## src/rtl/piso_bit_feeder_pkg.sv

```systemverilog
// Shared definitions for the serial feeder and the detector-side benches.
// State encodings plus the default word width and idle level.
package piso_bit_feeder_pkg;

  typedef enum logic {
    S_IDLE  = 1'b0,
    S_SHIFT = 1'b1
  } state_t;

  localparam int   DEFAULT_WIDTH    = 8;
  localparam logic DEFAULT_IDLE_BIT = 1'b0;
  localparam int   DEFAULT_CNT_W    = 16;

  // Width of a down-counter that must hold values 0 .. w-1.
  function automatic int cnt_width(input int w);
    cnt_width = (w > 2) ? $clog2(w) : 1;
  endfunction

endpackage

```

## src/rtl/piso_bit_feeder.sv

```systemverilog
// Parallel-in/serial-out feeder for the Moore pattern detector's Din input.
// One-word hold buffer behind the shift register gives gapless streaming.
module piso_bit_feeder
  import piso_bit_feeder_pkg::*;
#(
  parameter int   WIDTH     = DEFAULT_WIDTH,
  parameter bit   MSB_FIRST = 1'b1,
  parameter bit   IDLE_BIT  = DEFAULT_IDLE_BIT,
  parameter int   CNT_W     = DEFAULT_CNT_W
) (
  input  logic             clk,
  input  logic             rst,
  input  logic             load_valid,
  output logic             load_ready,
  input  logic [WIDTH-1:0] load_data,
  output logic             dout,
  output logic             dout_valid,
  output logic             frame_start,
  output logic             busy,
  output logic [CNT_W-1:0] word_cnt
);

  localparam int BW = cnt_width(WIDTH);
  localparam logic [BW-1:0] LAST_IDX = BW'(WIDTH - 1);

  state_t           state, state_n;
  logic [WIDTH-1:0] shift_reg, shift_n;
  logic [WIDTH-1:0] hold_reg, hold_n;
  logic             hold_full, hold_full_n;
  logic [BW-1:0]    bit_cnt, bit_cnt_n;
  logic [CNT_W-1:0] word_cnt_n;
  logic             dout_n, dout_valid_n, frame_start_n;
  logic             transfer;
  logic             load_word;
  logic [WIDTH-1:0] word_in;

  function automatic logic [WIDTH-1:0] shift_once(input logic [WIDTH-1:0] s);
    if (MSB_FIRST)
      shift_once = {s[WIDTH-2:0], 1'b0};
    else
      shift_once = {1'b0, s[WIDTH-1:1]};
  endfunction

  function automatic logic head_bit(input logic [WIDTH-1:0] s);
    if (MSB_FIRST)
      head_bit = s[WIDTH-1];
    else
      head_bit = s[0];
  endfunction

  assign load_ready = !hold_full;
  assign transfer   = load_valid && load_ready;
  assign busy       = (state == S_SHIFT) || hold_full;

  // A word reaches the shift register either straight from the input (bypass)
  // or from the hold buffer; dout is computed from the post-edge register so it
  // can be flopped alongside it.
  always_comb begin
    state_n       = state;
    shift_n       = shift_reg;
    hold_n        = hold_reg;
    hold_full_n   = hold_full;
    bit_cnt_n     = bit_cnt;
    word_cnt_n    = word_cnt;
    frame_start_n = 1'b0;
    load_word     = 1'b0;
    word_in       = load_data;

    case (state)
      S_IDLE: begin
        if (transfer) begin
          load_word = 1'b1;
          word_in   = load_data;
        end
      end
      S_SHIFT: begin
        if (bit_cnt != '0) begin
          shift_n   = shift_once(shift_reg);
          bit_cnt_n = bit_cnt - BW'(1);
          if (transfer) begin
            hold_n      = load_data;
            hold_full_n = 1'b1;
          end
        end else begin
          word_cnt_n = word_cnt + CNT_W'(1);
          if (hold_full) begin
            load_word   = 1'b1;
            word_in     = hold_reg;
            hold_full_n = 1'b0;
          end else if (transfer) begin
            load_word = 1'b1;
            word_in   = load_data;
          end else begin
            state_n = S_IDLE;
          end
        end
      end
      default: state_n = S_IDLE;
    endcase

    if (load_word) begin
      shift_n       = word_in;
      bit_cnt_n     = LAST_IDX;
      state_n       = S_SHIFT;
      frame_start_n = 1'b1;
    end

    dout_valid_n = (state_n == S_SHIFT);
    dout_n       = dout_valid_n ? head_bit(shift_n) : IDLE_BIT;
  end

  always_ff @(posedge clk or posedge rst) begin
    if (rst) begin
      state       <= S_IDLE;
      shift_reg   <= '0;
      hold_reg    <= '0;
      hold_full   <= 1'b0;
      bit_cnt     <= '0;
      word_cnt    <= '0;
      dout        <= IDLE_BIT;
      dout_valid  <= 1'b0;
      frame_start <= 1'b0;
    end else begin
      state       <= state_n;
      shift_reg   <= shift_n;
      hold_reg    <= hold_n;
      hold_full   <= hold_full_n;
      bit_cnt     <= bit_cnt_n;
      word_cnt    <= word_cnt_n;
      dout        <= dout_n;
      dout_valid  <= dout_valid_n;
      frame_start <= frame_start_n;
    end
  end

endmodule

```

## config.mk

```make
export PLATFORM = asap7
export DESIGN_NAME = piso_bit_feeder
export DESIGN_NICKNAME = d
export VERILOG_FILES = /design/src/rtl/piso_bit_feeder_pkg.sv /design/src/rtl/piso_bit_feeder.sv
export SDC_FILE = /design/constraint.sdc
export NUM_CORES = 1
export LEC_CHECK = 0
export BUFFER_PORTS_ARGS = -buffer_cell BUFx2_ASAP7_75t_R
export CELL_PAD_IN_SITES_DETAIL_PLACEMENT = 1
export CELL_PAD_IN_SITES_GLOBAL_PLACEMENT = 2
export CORE_ASPECT_RATIO = 1.5
export CORE_UTILIZATION = 39
export CORNER = BC
export DETAILED_ROUTE_END_ITERATION = 16
export GPL_TIMING_DRIVEN = 1
export PLACE_DENSITY = 0.85
export RECOVER_POWER = 100
export SYNTH_ARGS = -nofsm -noshare
export SYNTH_HDL_FRONTEND = slang
export SYNTH_SLANG_ARGS = --single-unit
```

## constraint.sdc

```tcl
# times in ps, capacitances in fF
create_clock -name clk -period 227 [get_ports clk]
set_input_delay 45.4 -clock clk [delete_from_list [all_inputs] [get_ports clk]]
set_output_delay 45.4 -clock clk [all_outputs]
set_load 0.5 [all_outputs]
```

# After elaboration in Yosys (flattened, before gate mapping)
# Cells that the tools add are included.
[word_totals]
regBits = 39
in_bits = 11
output_inout_bits = 21
[op_classes]
n_addsub = 2
eq_ne = 1
n_mux = 20
bitwise = 2
reduce_logical = 10
[ops]
columns = ["cell", "n"]
rows = [
  ["2-to-1 mux 8 bit", 5],
  ["adder 16 x 1 -> 16 bit (second input constant)", 1],
  ["case mux 8 bit (2 select lines)", 1],
  ["2-to-1 mux 1 bit", 10],
  ["2-to-1 mux 3 bit", 3],
  ["AND reduction 2 bit", 3],
  ["nonzero test 2 bit", 2],
  ["AND reduction 3 bit", 1],
  ["nonzero test 3 bit", 1],
  ["subtractor 3 x 1 -> 3 bit (second input constant)", 1],
  ["!= test 2 bit (second input constant)", 1],
  ["inverter 1 bit", 2],
  ["case mux 1 bit (2 select lines)", 1],
  ["logical AND 1 bit", 1],
  ["logical NOT 1 bit", 1],
  ["logical OR 1 bit", 1],
]

# Longest topological paths before layout
# Gate-level depths: netlist of the first run.
[logic_depth]
word_depth = 8
mapped_depth = 7

# Worst setup path after synthesis of the first run
# OpenSTA, ideal clock, no wires.
[synth_path]
path_kind = "register to register"
from = "register word_cnt[5]"
to = "register word_cnt[14]"
setup_ps = 14.7
arrival_ps = 165.8
path_slack_ps = 46.6
stages_incl_launch_ff = 5
n_path_buf = 0
path_cell_list = "DFFASRHQNx1 OR4x1 OR5x2 OR3x1 XNOR2x2"
[synth_between]
elab_chain_cells = 1
[synth_rtl]
columns = ["item", "line", "source"]
rows = [
  ["from (decl)", "piso_bit_feeder.sv:20", "output logic [CNT_W-1:0] word_cnt"],
  ["from (signal assigned)", "piso_bit_feeder.sv:129", "word_cnt <= word_cnt_n;"],
  ["adder 16 x 1 -> 16 bit", "piso_bit_feeder.sv:85", "word_cnt_n = word_cnt + CNT_W'(1);"],
]
# No other way between the ends.
# A chain may end at the register's enable or synchronous reset.

# Final worst setup path of the first run
[layout_path]
from = "register bit_cnt[1]"
to = "register shift_reg[5]"
[layout_between]
elab_chain_cells = 5
[layout_rtl]
columns = ["item", "line", "source"]
rows = [
  ["from (decl)", "piso_bit_feeder.sv:30", "logic [BW-1:0] bit_cnt, bit_cnt_n;"],
  ["from (signal assigned)", "piso_bit_feeder.sv:128", "bit_cnt <= bit_cnt_n;"],
  ["nonzero test 3 bit (*)", "piso_bit_feeder.sv:77", "if (bit_cnt != '0) begin"],
  ["2-to-1 mux 1 bit", "piso_bit_feeder.sv:77", ""],
  ["case mux 1 bit (2 select lines)", "piso_bit_feeder.sv:69", "case (state)"],
  ["nonzero test 2 bit (no line)", "n/a", ""],
  ["AND reduction 2 bit (no line)", "n/a", ""],
  ["to (signal assigned)", "piso_bit_feeder.sv:125", "shift_reg <= shift_n;"],
  ["to (decl)", "piso_bit_feeder.sv:27", "logic [WIDTH-1:0] shift_reg, shift_n;"],
]
# Every way passes the cells marked *; elsewhere a longest branch is shown, timed or not.

==> results of run 1 <==
[cells in the final DEF, fill, tap and decap left out, types with 2 or more instances in the layout]
cell         synthesis  final
AND3x1               4      4
AO21x1               3      3
OR2x2                4      4
INVx1               36     36
NAND2x1             11     11
OR3x1                5      5
OA21x2              11     11
AOI21x1              2      2
AND2x2               2      2
NOR2x1               6      6
TIEHIx1              1     38
XNOR2x1              3      3
OR4x1               13     13
DFFASRHQNx1         38     38
BUFx3                4      3
OA211x2              6      6
AO221x1              6      6
BUFx2                3     39
XNOR2x2             12     12
[metal layers]
layer  global-route usage (%)  share of wire, %  up-vias
M6                          0                 0        0
M5                       2.78               4.8        0
M7                          0                 0        -
M3                       14.1                56       69
M2                       10.5                33      992
M1                          -                 -      696
M4                       2.27               6.6       23
[metrics by stage]
step	power (mW)	hold slack [ps]	util, %	instances	worst slack [ps]
after CTS	0.965	17.1	48.8	330	22.4
after detailed placement	0.799	43.4	47.6	322	28.9
after global placement	0.792	41.6	47.6	322	34.7
after global routing	0.996	15.7	48.7	330	15.9
final	0.955	18.4	48.7	330	25.1
after floorplan	0.761	40.9	-	221	46.6
[power groups by stage]
stage,Combinational [mW],Clock (mW),Sequential [mW]
after global placement,0.384,0,0.409
after floorplan,0.375,0,0.385
after CTS,0.390,0.171,0.403
after detailed placement,0.389,0,0.410
after global routing,0.409,0.178,0.408
final,0.387,0.167,0.402
[worst paths after layout]
path | endpoint
min in group asynchronous | hold_reg[1]$_DFFE_PP0P_
max | shift_reg[5]$_DFFE_PP0P_
max reg2reg | shift_reg[5]$_DFFE_PP0P_
max in group asynchronous | word_cnt[2]$_DFFE_PP0P_
min | hold_reg[4]$_DFFE_PP0P_
min reg2reg | word_cnt[15]$_DFFE_PP0P_
[layout make-up]
cell class | count | area [µm²] | share of cell area, %
timing repair buffer | 36 | 2.67 | 7.72
sequential | 38 | 14.4 | 41.7
tap | 76 | 2.22 | 6.41
clock buffer | 8 | 0.846 | 2.45
tie | 38 | 1.66 | 4.81
inverter | 37 | 1.63 | 4.72
multi-input combinational | 97 | 11.1 | 32.2
[worst register-to-register path, stage delays in order (launching register included)]
cell         delay, ps
DFFASRHQNx1         66
NAND3x2             40
AOI22x1             31
OA211x2             39
AO221x1             23
[kinds of logic after synthesis]
logic type      Yosys count  synth area share, %
simple gates             50                 17.3
compound gates           32                 13.4
other cells               1                0.154
flops                    38                 50.9
xor+xnor                 15                 8.65
buf+inv                  48                 9.63
==> out/metrics.csv, run 1 <==
stage,metric,value,unit
critical_path,critPathRequiredTime,262,ps
worst_hold_path,min_path_cells,2,
power_and_ir_drop,internal-power,616,µW
floorplanning,die_area,111,µm²
critical_path,cp_cell_sequence,NAND3x2 -> AOI22x1 -> OA211x2 -> AO221x1,
synth,synthTopCellsByArea,"DFFASRHQNx1, XNOR2x2, INVx1",
synth,synth_ff_type,DFFASRHQNx1,
sta,rsz0062_at_grt,no,
clocking,cts-buffers-inserted,5,
final_layout,largest_reg_flops,16,
clocking,h-tree-depth,2,
worst_hold_path,min_from,load_data[4],
floorplanning,ios,32,
sta,worst_pin_slew,120,ps
run,max_cap_viol_count,0,
clocking,clk_pin_slew,26,ps
critical_path,cp_top_family,compound AO/OA/AOI/OAI gates,
power_and_ir_drop,swShare,35.5,%
floorplanning,row_count,38,
place,placed_area,33.8,µm²
sta,hold_viol,0,
critical_path,startpoint,bit_cnt[1]$_DFFE_PP0P_,
clocking,postCtsSetupBuffers,0,
clocking,cts_resized,0,
drt,drtIter0Drc,6,
place,port_buffers,31,
drt,vias,1780,
synth,synth_seq_cells,38,
global_routing,grt-ovfl-total,0,
critical_path,cp.depth,4,
critical_path,critPathMaxStageDelay,66,ps
synth,synth.distinct_cells,31,
drt,m2_length,162,µm
synth,synth_top_cells_by_count,"DFFASRHQNx1, INVx1, OR4x1",
place,gp_congestion,0.522,
clocking,holdBufCountCts,0,
drt,routed_via_density,5.39,
critical_path,worstPathMaxFanout,15,
critical_path,reg2regPathDepth,4,
clocking,cts_buffer_depth,2,
final_layout,area_growth,22.1,%
sta,tns,0,ps
worst_hold_path,worst_hold_path_type,in2reg,
global_routing,track_usage,6.13,%
sta,fin_worst_skew,3.18,ps
power_and_ir_drop,p_leak,15.9,nW
critical_path,crit_arrival,237,ps
sta,min_period,202,ps
drt,routed-wl-m4,33,µm
drt,routedWlPerCell,1.51,µm
final_layout,fin_area,34.6,µm²
final_layout,layout-drive-gt1-share,33.5,%
global_routing,grt_pass1_wl,857,µm
power_and_ir_drop,power.density,27600,nW/µm²
synth,syn_area,28.3,µm²
synth,syn-mean-instance-area,0.154,µm²
clocking,cts_tree,done,
floorplanning,die_w,8.96,µm
critical_path,cpMaxStageDelayCell,DFFASRHQNx1,
critical_path,ff2ff_setup_slack,25,ps
place,dp_hpwl,381,µm
synth,synth_top_area_cell,DFFASRHQNx1,
synth,synth_top_area_share,50.9,%
critical_path,critPathCaptureType,register,
sta,max_clock_freq,4950,MHz
synth,yosysSeqAreaShare,50.9,%
global_routing,grt_max_degree,39,
drt,wl_m3,277,µm
sta,fin_crit_sh,88.9,%
clocking,clock-root-buffer,BUFx2,
clocking,clkLatencyLatePin,39,ps
synth,ys_warn_count,1,
synth,synth_cells,184,
power_and_ir_drop,pwr-share-comb,40.5,%
synth,synth.most_common_cell,DFFASRHQNx1,
sta,drv_slew,0,
critical_path,cp-start-kind,register,
power_and_ir_drop,vdd_drop_max,5870,µV
final_layout,fillCellCount,477,
drt,drt-total-wl,497,µm
synth,async_flop_share,100,%
power_and_ir_drop,p_sw,339,µW
critical_path,critical_path_class,reg2reg,
drt,drc,0,
final_layout,final_net_count,264,
power_and_ir_drop,pwr-share-clk,17.4,%
final_layout,insertedDiodeCount,0,
global_routing,grt_pass1_vias,1921,
critical_path,worstReg2RegStart,bit_cnt[1]$_DFFE_PP0P_,
floorplanning,core_area,70.9,µm²
sta,setup_viol,0,
status,status,finished clean,
floorplanning,die_y,12.4,µm
sta,relSlewSlack,62.5,%
power_and_ir_drop,seqPwrFrac,42.1,%
drt,dr.pass1.iters,4,
drt,postRouteAntennaNets,0,
critical_path,crit_buf_inv,0,
floorplanning,initial_utilization,39.9,%
clocking,cts_num_sinks,38,
Note: power is estimated with default switching activity, not from simulation.
==> run 2, diff against run 1 <==
CORE_MARGIN = 1   (was not set)
CORE_UTILIZATION = 40   (was 39)
PLACE_DENSITY = 0.86   (was 0.85)
clock period = 240 ps   (was 227 ps; I/O delays follow)
==> run 2 against run 1 <==
- highest routed layer unchanged
- global-route usage hardly changed
- maximum frequency is 9.0% lower
- non-clock buffer count is 2 lower
- cell area is 0.93% lower
- clock skew is 0.28 ps higher
- hold slack better by 2.7 ps
- die area is 2.0% lower
- critical path depth stayed put
- clock power hardly changed
- first-iteration DRC count grew to 4.7 times the previous value
- sequential cell count stayed put
- sequential power is 5.7% lower
==> out/metrics.csv, run 2 (synthesis results as in run 1) <==
stage,metric,value,unit
drt,routed_via_density,5.48,
power_and_ir_drop,pwr-share-clk,18.6,%
power_and_ir_drop,p_leak,15.7,nW
place,gp_congestion,0.519,
power_and_ir_drop,internal-power,584,µW
final_layout,largest_reg_flops,16,
clocking,holdBufCountCts,0,
floorplanning,initial_utilization,41.7,%
clocking,h-tree-depth,2,
sta,setup_viol,0,
sta,min_period,222,ps
drt,vias,1786,
drt,routedWlPerCell,1.51,µm
clocking,clkLatencyLatePin,39,ps
drt,drt-total-wl,493,µm
drt,dr.pass1.iters,3,
final_layout,area_growth,21.0,%
power_and_ir_drop,p_sw,318,µW
global_routing,grt_max_degree,39,
drt,postRouteAntennaNets,0,
sta,fin_worst_skew,3.45,ps
global_routing,grt_pass1_vias,1850,
critical_path,critPathRequiredTime,275,ps
final_layout,fillCellCount,465,
critical_path,startpoint,bit_cnt[1]$_DFFE_PP0P_,
power_and_ir_drop,pwr-share-comb,39.4,%
floorplanning,row_count,37,
drt,drc,0,
clocking,postCtsSetupBuffers,0,
critical_path,critical_path_class,reg2reg,
global_routing,grt-ovfl-total,0,
global_routing,track_usage,6.08,%
run,max_cap_viol_count,0,
global_routing,grt_pass1_wl,837,µm
final_layout,final_net_count,262,
place,port_buffers,31,
power_and_ir_drop,swShare,35.2,%
floorplanning,ios,32,
sta,drv_slew,0,
clocking,cts_buffer_depth,2,
clocking,clk_pin_slew,26,ps
floorplanning,core_area,68.0,µm²
sta,hold_viol,0,
clocking,clock-root-buffer,BUFx2,
critical_path,worstPathMaxFanout,15,
sta,max_clock_freq,4510,MHz
floorplanning,die_area,109,µm²
worst_hold_path,min_from,load_data[5],
critical_path,cp-start-kind,register,
final_layout,multi_input_area,11.0,µm²
sta,rsz0062_at_grt,no,
power_and_ir_drop,power.density,26300,nW/µm²
status,status,finished clean,
power_and_ir_drop,seqPwrFrac,42.0,%
final_layout,seq_area,14.4,µm²
clocking,cts-buffers-inserted,5,
sta,relSlewSlack,62.8,%
final_layout,insertedDiodeCount,0,
drt,drtIter0Drc,28,
floorplanning,die_w,8.87,µm
clocking,cts_resized,0,
place,placed_area,33.5,µm²
power_and_ir_drop,vdd_drop_max,4390,µV
final_layout,fin_area,34.2,µm²
floorplanning,die_y,12.3,µm
final_layout,layout-drive-gt1-share,32.1,%
critical_path,crit_arrival,257,ps
place,dp_hpwl,379,µm
final_layout,layout_common_cells,"DFFASRHQNx1, TIEHIx1, BUFx2",
clocking,cts_num_sinks,38,
sta,fin_crit_sh,92.4,%
clocking,cts_tree,done,
worst_hold_path,worst_hold_path_type,in2reg,
critical_path,worstReg2RegStart,bit_cnt[1]$_DFFE_PP0P_,
critical_path,critPathCaptureType,register,
sta,worst_pin_slew,119,ps
sta,tns,0,ps
==> run 2: cell count changes in the layout (fill, tap and decap cells not counted), sizes merged <==
cell,delta
BUF,-3
INV,+1
==> run 2: worst paths after layout <==
kind                                            end  slack [ps]  cells past startpoint
max in group asynchronous   word_cnt[2]$_DFFE_PP0P_         171                      3
min reg2reg                word_cnt[15]$_DFFE_PP0P_          43                      2
max reg2reg                shift_reg[2]$_DFFE_PP0P_          18                      4
min                         hold_reg[5]$_DFFE_PP0P_          21                      2
max                        shift_reg[2]$_DFFE_PP0P_          18                      4
min in group asynchronous  word_cnt[13]$_DFFE_PP0P_          44                      3
==> run 2: metrics by stage <==
step                      utilization, %  cells  power (mW)  worst slack (ps)  hold slack [ps]
after floorplan                        -    221       0.719              59.6             40.9
after global placement              49.3    318       0.745              47.2             41.9
after detailed placement            49.3    318       0.752              42.3             43.5
after CTS                           50.6    326       0.919              21.9             19.7
after global routing                50.4    326       0.942              8.90             18.5
final                               50.4    326       0.902              18.1             21.1
==> run 2: worst max-delay path: stages (launching register included) <==
cell and delay [ps]:
DFFASRHQNx1 62, NAND3x1 52, AOI22x1 37, OA211x2 41, AO221x1 22
==> run 2: metal layers <==
metal | wire length [µm] | GRT usage (%)
M2 | 167 | 10.8
M3 | 270 | 13.8
M4 | 33 | 2.29
M5 | 21 | 2.56
M6 | 0 | 0
M7 | 0 | 0
==> run 2: layout make-up <==
type | count | share of cell area (%)
Timing Repair Buffer | 34 | 7.28
Clock inverter | 1 | 0.213
Tap cell | 74 | 6.30
Sequential cell | 38 | 42.1
Tie cell | 38 | 4.85
Clock buffer | 7 | 2.43
Multi-Input combinational cell | 97 | 32.1
Inverter | 37 | 4.73
==> run 2: power by group through the flow <==
stage | Combinational, mW | Clock [mW] | Sequential (mW)
after floorplan | 0.355 | 0 | 0.365
after global placement | 0.355 | 0 | 0.390
after detailed placement | 0.360 | 0 | 0.391
after CTS | 0.361 | 0.172 | 0.385
after global routing | 0.378 | 0.179 | 0.385
final | 0.356 | 0.168 | 0.379
